### config.mk
export PLATFORM = asap7
export DESIGN_NAME = calc_entry_fsm
export DESIGN_NICKNAME = d
export VERILOG_FILES = /design/src/rtl/calc_pkg.sv /design/src/rtl/key_classify.sv /design/src/rtl/calc_entry_fsm.sv
export SDC_FILE = /design/constraint.sdc
export NUM_CORES = 1
export LEC_CHECK = 0
export BUFFER_PORTS_ARGS = -buffer_cell BUFx2_ASAP7_75t_R
export CORE_UTILIZATION = 27
export CORNER = BC
export DETAILED_ROUTE_END_ITERATION = 6
export PLACE_DENSITY = 0.53
export SLEW_MARGIN = 20
export SYNTH_ARGS = -nofsm -noshare
export SYNTH_HDL_FRONTEND = slang
export SYNTH_SLANG_ARGS = --single-unit
export TNS_END_PERCENT = 20
### constraint.sdc
# times in ps, capacitances in fF
create_clock -name clk -period 270 [get_ports clk]
set_input_delay 54 -clock clk [delete_from_list [all_inputs] [get_ports clk]]
set_output_delay 54 -clock clk [all_outputs]
set_load 5 [all_outputs]
### src/rtl/calc_pkg.sv
// rtl/calc_pkg.sv - shared state, operator and scan-code constants for calc_entry_fsm
package calc_pkg;

  typedef enum logic [2:0] {
    S_A    = 3'd0,
    S_OP   = 3'd1,
    S_B    = 3'd2,
    S_WAIT = 3'd3,
    S_SHOW = 3'd4
  } state_t;

  localparam logic [1:0] OP_ADD = 2'b00;
  localparam logic [1:0] OP_SUB = 2'b01;
  localparam logic [1:0] OP_MUL = 2'b10;

  // Scan codes, bit 8 is the E0-extended flag
  localparam logic [8:0] KEY_D0       = 9'h070;
  localparam logic [8:0] KEY_D1       = 9'h069;
  localparam logic [8:0] KEY_D2       = 9'h072;
  localparam logic [8:0] KEY_D3       = 9'h07A;
  localparam logic [8:0] KEY_D4       = 9'h06B;
  localparam logic [8:0] KEY_D5       = 9'h073;
  localparam logic [8:0] KEY_D6       = 9'h074;
  localparam logic [8:0] KEY_D7       = 9'h06C;
  localparam logic [8:0] KEY_D8       = 9'h075;
  localparam logic [8:0] KEY_D9       = 9'h07D;
  localparam logic [8:0] KEY_ADD      = 9'h079;
  localparam logic [8:0] KEY_SUB      = 9'h07B;
  localparam logic [8:0] KEY_MUL      = 9'h07C;
  localparam logic [8:0] KEY_ENTER    = 9'h05A;
  localparam logic [8:0] KEY_KP_ENTER = 9'h15A;
  localparam logic [8:0] KEY_BKSP     = 9'h066;
  localparam logic [8:0] KEY_ESC      = 9'h076;

endpackage

### src/rtl/key_classify.sv
// rtl/key_classify.sv - combinational decode of a 9-bit scan code into key classes
module key_classify
  import calc_pkg::*;
(
  input  logic [8:0] last_change,
  output logic       is_digit,
  output logic [3:0] digit,
  output logic       is_op,
  output logic [1:0] op_code,
  output logic       is_enter,
  output logic       is_bksp,
  output logic       is_esc
);

  always_comb begin
    is_digit = 1'b1;
    digit    = 4'd0;
    case (last_change)
      KEY_D0:  digit = 4'd0;
      KEY_D1:  digit = 4'd1;
      KEY_D2:  digit = 4'd2;
      KEY_D3:  digit = 4'd3;
      KEY_D4:  digit = 4'd4;
      KEY_D5:  digit = 4'd5;
      KEY_D6:  digit = 4'd6;
      KEY_D7:  digit = 4'd7;
      KEY_D8:  digit = 4'd8;
      KEY_D9:  digit = 4'd9;
      default: is_digit = 1'b0;
    endcase
  end

  always_comb begin
    is_op   = 1'b1;
    op_code = OP_ADD;
    case (last_change)
      KEY_ADD: op_code = OP_ADD;
      KEY_SUB: op_code = OP_SUB;
      KEY_MUL: op_code = OP_MUL;
      default: is_op = 1'b0;
    endcase
  end

  assign is_enter = (last_change == KEY_ENTER) || (last_change == KEY_KP_ENTER);
  assign is_bksp  = (last_change == KEY_BKSP);
  assign is_esc   = (last_change == KEY_ESC);

endmodule

### src/rtl/calc_entry_fsm.sv
// rtl/calc_entry_fsm.sv - keypad entry sequencer: operand A, operator, operand B, Enter/show
// Optional SIGNED_ENTRY_EN adds neg_a/neg_b sign flags toggled by sub on an empty operand.
module calc_entry_fsm
  import calc_pkg::*;
#(
  parameter int DIGITS = 2,
  parameter int CNT_W  = 3
) (
  input  logic                  clk,
  input  logic                  reset,
  input  logic                  key_valid,
  input  logic [8:0]            last_change,
  output logic [2:0]            state,
  output logic [1:0]            op,
  output logic [4*DIGITS-1:0]   operand_a,
  output logic [4*DIGITS-1:0]   operand_b,
  output logic [CNT_W-1:0]      digit_cnt,
`ifdef SIGNED_ENTRY_EN
  output logic                  neg_a,
  output logic                  neg_b,
`endif
  output logic                  calc_start
);

  localparam int OPW = 4 * DIGITS;
  localparam logic [CNT_W-1:0] LAST_CNT = CNT_W'(DIGITS - 1);

  logic             is_digit, is_op, is_enter, is_bksp, is_esc;
  logic [3:0]       digit;
  logic [1:0]       op_code;

  state_t           state_q, state_d;
  logic [1:0]       op_q, op_d;
  logic [OPW-1:0]   a_q, a_d, b_q, b_d;
  logic [CNT_W-1:0] cnt_q, cnt_d;
  logic             calc_start_q, calc_start_d;
  logic             clear_all;
`ifdef SIGNED_ENTRY_EN
  logic             neg_a_q, neg_a_d, neg_b_q, neg_b_d;
`endif

  key_classify u_key_classify (
    .last_change (last_change),
    .is_digit    (is_digit),
    .digit       (digit),
    .is_op       (is_op),
    .op_code     (op_code),
    .is_enter    (is_enter),
    .is_bksp     (is_bksp),
    .is_esc      (is_esc)
  );

  always_comb begin
    state_d      = state_q;
    op_d         = op_q;
    a_d          = a_q;
    b_d          = b_q;
    cnt_d        = cnt_q;
    calc_start_d = 1'b0;
    clear_all    = 1'b0;
`ifdef SIGNED_ENTRY_EN
    neg_a_d      = neg_a_q;
    neg_b_d      = neg_b_q;
`endif

    case (state_q)
      S_A: begin
        if (key_valid) begin
          if (is_digit) begin
            a_d = (a_q << 4) | OPW'(digit);
            if (cnt_q == LAST_CNT) begin
              cnt_d   = '0;
              state_d = S_OP;
            end else begin
              cnt_d = cnt_q + 1'b1;
            end
          end else if (is_bksp && cnt_q != '0) begin
            a_d   = a_q >> 4;
            cnt_d = cnt_q - 1'b1;
          end else if (is_op && cnt_q != '0) begin
            op_d    = op_code;
            cnt_d   = '0;
            state_d = S_B;
          end
`ifdef SIGNED_ENTRY_EN
          else if (is_op && op_code == OP_SUB) begin
            neg_a_d = ~neg_a_q;
          end
`endif
        end
      end

      S_OP: begin
        if (key_valid && is_op) begin
          op_d    = op_code;
          state_d = S_B;
        end
      end

      S_B: begin
        if (key_valid) begin
          if (is_digit) begin
            b_d = (b_q << 4) | OPW'(digit);
            if (cnt_q == LAST_CNT) begin
              cnt_d   = '0;
              state_d = S_WAIT;
            end else begin
              cnt_d = cnt_q + 1'b1;
            end
          end else if (is_bksp && cnt_q != '0) begin
            b_d   = b_q >> 4;
            cnt_d = cnt_q - 1'b1;
          end else if (is_enter && cnt_q != '0) begin
            state_d      = S_SHOW;
            calc_start_d = 1'b1;
          end
`ifdef SIGNED_ENTRY_EN
          else if (is_op && op_code == OP_SUB && cnt_q == '0) begin
            neg_b_d = ~neg_b_q;
          end
`endif
        end
      end

      S_WAIT: begin
        if (key_valid && is_enter) begin
          state_d      = S_SHOW;
          calc_start_d = 1'b1;
        end
      end

      S_SHOW: begin
        if (key_valid && is_enter) clear_all = 1'b1;
      end

      default: clear_all = 1'b1;
    endcase

    // Escape overrides whatever the state logic decided, and never pulses calc_start
    if (key_valid && is_esc) clear_all = 1'b1;

    if (clear_all) begin
      state_d      = S_A;
      op_d         = OP_ADD;
      a_d          = '0;
      b_d          = '0;
      cnt_d        = '0;
      calc_start_d = 1'b0;
`ifdef SIGNED_ENTRY_EN
      neg_a_d      = 1'b0;
      neg_b_d      = 1'b0;
`endif
    end
  end

  always_ff @(posedge clk) begin
    if (reset) begin
      state_q      <= S_A;
      op_q         <= OP_ADD;
      a_q          <= '0;
      b_q          <= '0;
      cnt_q        <= '0;
      calc_start_q <= 1'b0;
`ifdef SIGNED_ENTRY_EN
      neg_a_q      <= 1'b0;
      neg_b_q      <= 1'b0;
`endif
    end else begin
      state_q      <= state_d;
      op_q         <= op_d;
      a_q          <= a_d;
      b_q          <= b_d;
      cnt_q        <= cnt_d;
      calc_start_q <= calc_start_d;
`ifdef SIGNED_ENTRY_EN
      neg_a_q      <= neg_a_d;
      neg_b_q      <= neg_b_d;
`endif
    end
  end

  assign state      = state_q;
  assign op         = op_q;
  assign operand_a  = a_q;
  assign operand_b  = b_q;
  assign digit_cnt  = cnt_q;
  assign calc_start = calc_start_q;
`ifdef SIGNED_ENTRY_EN
  assign neg_a      = neg_a_q;
  assign neg_b      = neg_b_q;
`endif

endmodule

=== Yosys cells after proc, flatten, opt, wreduce, memory -nomap -nowiden ===
Cells that the tools add are included.

* Register bits after elaboration: 25
* ROM bits: 0
* Output and inout port bits: 25
* Latch bits: 0
* Input port bits: 12
* Logic and storage cells: 113
* Bits in writable memories: 0
* Memories kept: 0

* $add $sub $neg: 2
* Equal/unequal tests: 37
* $mul: 0
* $lt $le $gt $ge: 0
* Mux-type cells: 44
* Shift-type cells: 0
* Reductions and logical operators: 22
* Divide/modulo/power cells: 0
* Bitwise gates (word level): 2

{| class="wikitable"
|+ Operators by type and width
! operator !! count
|-
| $eq 9x7->1 const B || 16
|-
| $mux 3 || 20
|-
| $pmux 4 s9 || 1
|-
| $mux 8 || 4
|-
| $ne 3x3->1 const B || 7
|-
| $or 8x4->8 || 2
|-
| $ne 2x2->1 const B || 7
|-
| $pmux 3 s4 || 1
|-
| $reduce_and 11->1 || 1
|-
| $mux 2 || 5
|-
| $reduce_or 10->1 || 1
|-
| $eq 9x9->1 const B || 1
|-
| $mux 1 || 8
|-
| $pmux 2 s2 || 2
|-
| $eq 3x1->1 const B || 2
|-
| $eq 3x2->1 const B || 2
|-
| $logic_and 1x1->1 || 6
|-
| $pmux 3 s2 || 1
|-
| $reduce_and 3->1 || 2
|-
| $reduce_and 6->1 || 1
|-
| $reduce_bool 2->1 || 3
|-
| $reduce_and 5->1 || 1
|-
| $ne 4x4->1 const B || 1
|-
| $pmux 1 s2 || 2
|-
| other kinds (10) || 10
|}

=== Depth between registers and ports, before layout ===
Gate-level depths: netlist (run 1).

* Word-level depth: 9
* Mapped depth: 9
* Gate-level depth less buffers: 7

=== By module ===
From an unflattened synthesis (run 1), not the netlist that was laid out.

* Cells, all modules: 243
* Area total of the unflattened synthesis: 28.096 µm²

{| class="wikitable"
|+ By module, submodules not included
! module !! instances !! cells each !! sequential area each (µm²) !! area an instance (µm²)
|-
| calc_entry_fsm || 1 || 195 || 7.290 || 23.095
|-
| key_classify || 1 || 48 || 0.000 || 5.001
|}

=== Worst setup path before layout (run 1) ===
No wires, ideal clock.

* Kind: input to register
* Start: input last_change[8]
* End: register a_q[4], in the netlist operand_a[4]
* Data arrival time: 225.9 ps
* Path slack: 29.0 ps
* Stages on the path: 9
* Buffers on the path: 2
* Setup time: 15.1 ps
* Required time: 254.9 ps
* Path through: INVx2 -> AND4x1 -> BUFx3 -> OA211x2 -> AO211x2 -> AND4x2 -> BUFx6f -> AND3x1 -> OA21x2

* Cells in the longest elaborated chain, start to end: 7
* Elaborated cells on any way between the ends: 27
* Those cells by class: eq/ne: 14; mux: 5; reduce/logical: 8

{| class="wikitable"
|+ RTL lines
! what !! line !! RTL
|-
| start: declaration || calc_entry_fsm.sv:12 || <nowiki>input logic [8:0] last_change,</nowiki>
|-
| $eq 9x7->1 or $eq 9x9->1 (tied branches) || key_classify.sv:44 || <nowiki>assign is_enter = (last_change == KEY_ENTER) || (last_change == KEY_KP_ENTER);</nowiki>
|-
| $logic_or 1x1->1 || key_classify.sv:44 ||
|-
| $logic_and 1x1->1 || calc_entry_fsm.sv:133 || <nowiki>if (key_valid && is_enter) clear_all = 1'b1;</nowiki>
|-
| $mux 1 || calc_entry_fsm.sv:133 ||
|-
| $pmux 1 s2 || calc_entry_fsm.sv:66 || <nowiki>case (state_q)</nowiki>
|-
| $mux 1 || calc_entry_fsm.sv:140 || <nowiki>if (key_valid && is_esc) clear_all = 1'b1;</nowiki>
|-
| $reduce_or 2->1 (no line) || n/a ||
|-
| end signal: assignment || calc_entry_fsm.sv:160 || <nowiki>a_q <= '0;</nowiki>
|-
| end signal: assignment || calc_entry_fsm.sv:171 || <nowiki>a_q <= a_d;</nowiki>
|-
| end: declaration || calc_entry_fsm.sv:34 || <nowiki>logic [OPW-1:0] a_q, a_d, b_q, b_d;</nowiki>
|}

Parallel ways exist; a longest one is shown, timed or not.
A chain may end at the register's enable or synchronous reset.

=== Worst setup path in the final report (run 1) ===
* Start: input last_change[0]
* End: register b_q[3], in the netlist operand_b[3]

* Cells in the longest elaborated chain, start to end: 7
* Elaborated cells on any way between the ends: 29
* Those cells by class: eq/ne: 14; mux: 6; bitwise: 1; reduce/logical: 8

{| class="wikitable"
|+ RTL lines
! what !! line !! RTL
|-
| $eq 9x7->1 or $eq 9x9->1 (tied branches) || key_classify.sv:44 ||
|-
| $logic_or 1x1->1 || key_classify.sv:44 ||
|-
| $logic_and 1x1->1 || calc_entry_fsm.sv:133 ||
|-
| $mux 1 || calc_entry_fsm.sv:133 ||
|-
| $pmux 1 s2 || calc_entry_fsm.sv:66 ||
|-
| $mux 1 || calc_entry_fsm.sv:140 ||
|-
| $reduce_or 2->1 (no line) || n/a ||
|-
| end signal: assignment || calc_entry_fsm.sv:161 || <nowiki>b_q <= '0;</nowiki>
|-
| end signal: assignment || calc_entry_fsm.sv:172 || <nowiki>b_q <= b_d;</nowiki>
|-
| end: declaration || calc_entry_fsm.sv:34 ||
|}

Parallel ways exist; a longest one is shown, timed or not.

==> results.toml, run 1 <==
[outcome]
status = "finished clean"

[timing]
maxClockFrequency_mhz = 4370
worst_margin_pin_slew_ps = 67.7
finClkSkew_ps = 3.58
final_setup_vio_count = 0
slew_violations = 0
timing.slew.headroom_pct = 78.8
rsz0062_at_grt = "no"
min_period_ps = 229
final-hold-violation-count = 0
part_of_the_cycle_the_worst_path_needs_pct = 84.7
final_setup_tns_ps = 0

[setup_path]
largest_incremental_delay_on_the_critical_path_ps = 43
critical-path-top-cell-by-count = "OA211x2"
end_kind = "flop"
crit_arrival_ps = 256
worstPathRequired_ps = 297
kind_of_critical_path = "in -> reg"
crit_path_cell_trace = "BUFx2 -> INVx6 -> AND3x4 -> OA211x2 -> AO211x2 -> AND3x1 -> OA211x2 -> AOI211x1"
critPathLaunchType = "primary input"
crit_slowest_cell = "OA211x2"
worstPathMaxFanout = 12

[clocking]
post_cts_resized = 0
clock_latency_ps = 38
htreeDepth = 1
worst_case_clock_buffer_depth = 2
cts-buffers-inserted = 3
clock_root_buffer_master = "BUFx2"
cts_tree = "done"
post-cts-setup-buffers = 0
clock_sink_count = 25
register_clock_pin_slew_on_the_reported_worst_setup_and_hold_paths_ps = 33
holdBufCountCts = 0

[drt]
drcViolationCount = 0
drt_iter0_markers = 76
total_wirelength_of_the_detailed_routed_design_um = 563
vias_per_cell = 6.24
antenna_left = 0
avgRoutedWirePerCell_um = 1.66
drt_first_pass_iters = 4
detailroute.via_count = 2120

[layout]
layout.cells.most_common = "BUFx2"
drive_above_1_share_pct = 46.2
num_antenna_cells = 0
final_net_count = 279
most-common-layout-cells = "BUFx2 (39), INVx1 (30), DFFHQNx1 (25), OA211x2 (19), OA21x2 (18)"
area_delta_synth_final_pct = 16.9
finalNonFillerCells = 340

[logic_synthesis]
synth.yosys.warnings = 1
synth_nets = 243
post_synth.cell_area_avg_um2 = 0.119
synthesis.instances = 231
synth.cell_area_um2 = 27.5
synth_seq_area_share_pct = 26.5
yosysUniqueCellTypes = 37
yosys_register_bits = 25

[power_and_ir_drop]
netSwitchingFraction_pct = 24.5
power_leakage_nw = 21.6
net-switching-power_w = 0.0000725
power.density_cell_area_nw_per_um2 = 9220
power.internal_w = 0.000224
vdd.ir_drop.worst_mv = 2.88
clockPowerShare_pct = 37.7
pwr-share-seq_pct = 47.4
comb_power_share_pct = 14.9

[place]
place.gp.congestion = 0.524
portBuffers = 36
place.detailed.instances = 336
detailed_place_hpwl_um = 450

[global_routing]
grt-ovfl-total = 0
groute.usage.overall_pct = 4.79
pin_count_of_the_biggest_net_entering_global_routing = 16
grt_pass1_vias = 1950
first_pass_grt_wire_length_um = 934

[die]
area_of_the_die_um2 = 146
initial_util_pct = 27.4
die_w_um = 12.1
total_core_area_um2 = 100
die_height_um = 12.1
std_cell_rows = 37
ios = 37

[run]
max-cap-violations = 0

[min_path]
holdCritPathClass = "in -> reg"
## Yosys cell counts
cell	number	area (µm²)
NOR2x2	1	0.146
OR2x2	5	0.437
AND4x2	1	0.117
DFFHQNx1	25	7.29
NOR2x1	13	1.14
OAI22x1	1	0.146
BUFx12f	1	0.262
INVx6	1	0.117
BUFx3	5	0.437
AO22x1	2	0.262
XOR2x2	3	0.481
AND3x4	1	0.204
AND5x1	3	0.350
INVx1	30	1.31
OA211x2	19	2.22
BUFx6f	4	0.583
OR4x1	2	0.204
NAND2x1	10	0.875
AO21x1	9	0.787
OR5x1	2	0.233
AND4x1	7	0.714
AO211x2	1	0.233
AND3x1	15	1.31
AND2x4	1	0.146
AND2x2	17	1.49
BUFx2	5	0.365
AOI211x1	9	1.57
INVx2	4	0.233
NAND3x1	2	0.321
AO32x1	3	0.350
BUFx4f	1	0.117
OAI21x1	3	0.350
OR3x1	3	0.262
AO221x1	1	0.146
OA21x2	18	1.84
AOI221x1	1	0.204
AOI21x1	2	0.233
## area by class of cell
cell class | count | area, µm²
clock buffers | 4 | 0.656
repair buffers | 47 | 3.59
inverters | 35 | 1.66
flip-flops and latches | 25 | 7.29
fillers | 497 | 68.2
well taps | 74 | 2.16
multi-input cells | 155 | 16.8
## layer usage
| metal | global-route usage [%] | share of wire, % | wire, µm | up-vias |
|---|---|---|---|---|
| M3 | 8.64 | 46 | 257 | 99 |
| M1 | - | - | - | 878 |
| M7 | 0 | 0 | 0 | - |
| M6 | 0 | 0 | 0 | 0 |
| M2 | 12.4 | 45 | 255 | 1124 |
| M4 | 0.892 | 6.0 | 34 | 19 |
| M5 | 1.51 | 2.8 | 16 | 0 |
## logic make-up after synthesis
| kind of cell | synth area share (%) |
|---|---|
| xor gates and xnor gates | 1.75 |
| DFF | 26.5 |
| and+or+nand+nor | 28.9 |
| buffers and inverters | 12.5 |
| AOI/OAI and AO/OA | 30.3 |
## power by group through the flow
stage / Sequential (W) / Combinational, W / Clock [W]
detailed placement: 0.000146 / 0.0000444 / 0
finish: 0.000140 / 0.0000442 / 0.000112
CTS: 0.000140 / 0.0000444 / 0.000113
floorplan: 0.000146 / 0.0000375 / 0
global placement: 0.000146 / 0.0000444 / 0
global route: 0.000140 / 0.0000462 / 0.000117
## critical path, delay by kind of cell
kind / cells / cell delay (ps)
AOI/OAI and AO/OA: 4 / 105
and+or+nand+nor: 2 / 58
buffers and inverters: 2 / 36
## state kept, by name, indices dropped and copies added, names as in the netlist
name	flops
operand_a	8
operand_b	8
digit_cnt	3
state	3
op	2
calc_start	1
## metrics by stage
step	setup WS [ps]	cell area [µm²]	total power [W]	hold slack [ps]	util [%]
after floorplan	29.0	27.5	0.000183	39.0	-
after global placement	4.14	31.5	0.000190	40.2	31.4
after detailed placement	2.58	31.5	0.000190	40.0	31.4
after CTS	42.8	32.1	0.000298	39.3	32.0
after global routing	35.3	32.1	0.000304	39.1	32.0
final	41.2	32.1	0.000296	39.4	32.0
## final timing paths
path                              from                   endpoint  slack (ps)  cells after the start
min reg2reg  operand_a[3]$_SDFFE_PP0P_  operand_a[3]$_SDFFE_PP0P_          41                      1
min                          key_valid      calc_start$_SDFF_PP0_          39                      2
max reg2reg  digit_cnt[0]$_SDFFE_PP0P_  operand_b[6]$_SDFFE_PP0P_          49                      7
max                     last_change[0]  operand_b[3]$_SDFFE_PP0P_          41                      8
Note: power is estimated with default switching activity, not from simulation.
==> run 2: changes to the inputs <==
- PLACE_DENSITY: 0.53 -> 0.55
- clock period: 270 -> 200 ps (I/O delays scaled with it)
==> results.toml, run 2 (synthesis gave the netlist of run 1 again) <==
[timing]
setup_slack_ps = -5.24
worst_margin_pin_slew_ps = 64.1
final_setup_tns_ps = -8.86
finClkSkew_ps = 3.71
part_of_the_cycle_the_worst_path_needs_pct = 103
rsz0062_at_grt = "yes"
maxClockFrequency_mhz = 4870
final_setup_vio_count = 4
slew_violations = 0
final-hold-violation-count = 0
timing.slew.headroom_pct = 80.0
min_period_ps = 205

[power_and_ir_drop]
power_leakage_nw = 26.3
netSwitchingFraction_pct = 24.6
comb_power_share_pct = 18.1
power.density_cell_area_nw_per_um2 = 11500
power.internal_w = 0.000314
vdd.ir_drop.worst_mv = 5.47
power_w = 0.000417
clockPowerShare_pct = 36.3
pwr-share-seq_pct = 45.5
net-switching-power_w = 0.000102

[layout]
sequential_area_um2 = 7.29
multiInputGateArea_um2 = 17.1
final_net_count = 321
finalCoreUtilization_pct = 36.2
num_antenna_cells = 0
most-common-layout-cells = "BUFx3 (49), BUFx2 (39), INVx1 (29), DFFHQNx1 (25), OA211x2 (19)"
drive_above_1_share_pct = 55.2
filler_cell_count = 523
area_delta_synth_final_pct = 32.1
layout.cells.most_common = "BUFx3"
postLayoutCellArea_um2 = 36.3

[global_routing]
first_pass_grt_wire_length_um = 1020
grt_util_m2_pct = 12.6
global_route.usage.m4_pct = 0.919
gr-max-usage-layer = "M2"
grt-ovfl-total = 0
grt_pass1_vias = 2211
groute.usage.overall_pct = 5.22
gr_util_m3_pct = 10.1
pin_count_of_the_biggest_net_entering_global_routing = 16

[die]
total_core_area_um2 = 100
ios = 37
die_height_um = 12.1
std_cell_rows = 37
area_of_the_die_um2 = 146
initial_util_pct = 27.4
die_w_um = 12.1

[clocking]
clock_root_buffer_master = "BUFx2"
clock_latency_ps = 39
register_clock_pin_slew_on_the_reported_worst_setup_and_hold_paths_ps = 33
worst_case_clock_buffer_depth = 2
cts-buffers-inserted = 3
htreeDepth = 1
clock_sink_count = 25
cts_tree = "done"

[place]
place.gp.congestion = 0.525
area_after_dpl_um2 = 34.9
portBuffers = 36
detailed_place_hpwl_um = 490

[setup_path]
crit_slowest_cell = "DFFHQNx1"
kind_of_critical_path = "reg -> reg"
end_kind = "flop"
largest_delay_share_family_worst_path = "compound AO/OA/AOI/OAI gates"
crit_path_cell_trace = "AND2x4 -> NAND2x2 -> AND4x1 -> AO211x2 -> BUFx3 -> OA211x2 -> OA211x2 -> OA21x2"
critPathLaunchType = "flop"
worstPathMaxFanout = 6
critical_path_buf_inv_count = 1
worstPathRequired_ps = 233
largest_incremental_delay_on_the_critical_path_ps = 45
crit_arrival_ps = 239
critical-path-top-cell-by-count = "OA211x2"

[drt]
antenna_left = 0
detailroute.via_count = 2337
total_wirelength_of_the_detailed_routed_design_um = 616
drcViolationCount = 0
vias_per_cell = 6.12
drt_first_pass_iters = 4
avgRoutedWirePerCell_um = 1.61
drt_iter0_markers = 52

[outcome]
failed_checks = "setup timing"
status = "complete, but fails checks"

[min_path]
holdCritPathClass = "in -> reg"

[run]
max-cap-violations = 0
## run 2: cell count changes in the layout (fill, tap and decap cells not counted), sizes merged
| cell | change |
|---|---|
| AND4 | +1 |
| BUF | +41 |
## run 2: metrics by stage
step,std cells,hold slack [ps],setup WS (ps)
after floorplan,231,39.0,-25.8
after global placement,372,40.2,-39.8
after detailed placement,372,40.0,-40.6
after CTS,382,33.9,-5.00
after global routing,382,34.3,-9.73
final,382,34.7,-5.24
## run 2: routing by layer
layer | vias up | routed length [µm]
M1 | 965 | -
M2 | 1233 | 270
M3 | 120 | 290
M4 | 19 | 37
M5 | 0 | 18
M6 | 0 | 0
M7 | - | 0
## run 2: area by class of cell
cell class | instances | area share, %
Tap cell | 74 | 5.94
Timing Repair Buffer | 88 | 20.2
Clock buffer | 4 | 1.81
Inverter | 35 | 4.86
Multi-Input combinational cell | 156 | 47.1
Sequential cell | 25 | 20.1
## run 2: path summary, 6_finish.rpt
path | from | end | slack, ps | cells past startpoint
worst max register to register | digit_cnt[0]$_SDFFE_PP0P_ | digit_cnt[0]$_SDFFE_PP0P_ | -5 | 8
worst max-delay path | digit_cnt[0]$_SDFFE_PP0P_ | digit_cnt[0]$_SDFFE_PP0P_ | -5 | 8
worst min-delay path | key_valid | calc_start$_SDFF_PP0_ | 35 | 3
worst min register to register | operand_a[1]$_SDFFE_PP0P_ | operand_a[1]$_SDFFE_PP0P_ | 42 | 1
## run 2: power groups by stage
stage	clock, W	combinational, W	sequential, W
finish	0.000151	0.0000756	0.000190
global route	0.000159	0.0000788	0.000190
CTS	0.000153	0.0000759	0.000190
detailed placement	0	0.0000743	0.000197
global placement	0	0.0000743	0.000197
floorplan	0	0.0000518	0.000197
## run 2: tightest hold or removal path: stages
cell    delay (ps)
BUFx2           12
BUFx3           17
AND5x1          17
## run 2: timing repair
action / 4_1_cts / 5_1_grt
gates cloned: 1 / 0
setup buffers: 5 / 0
hold buffers: 0 / 0
pin swaps: 9 / 2
endpoints found under the setup margin: 20 / 18
resized for setup: 4 / 2
endpoints found under the hold margin: 0 / 0
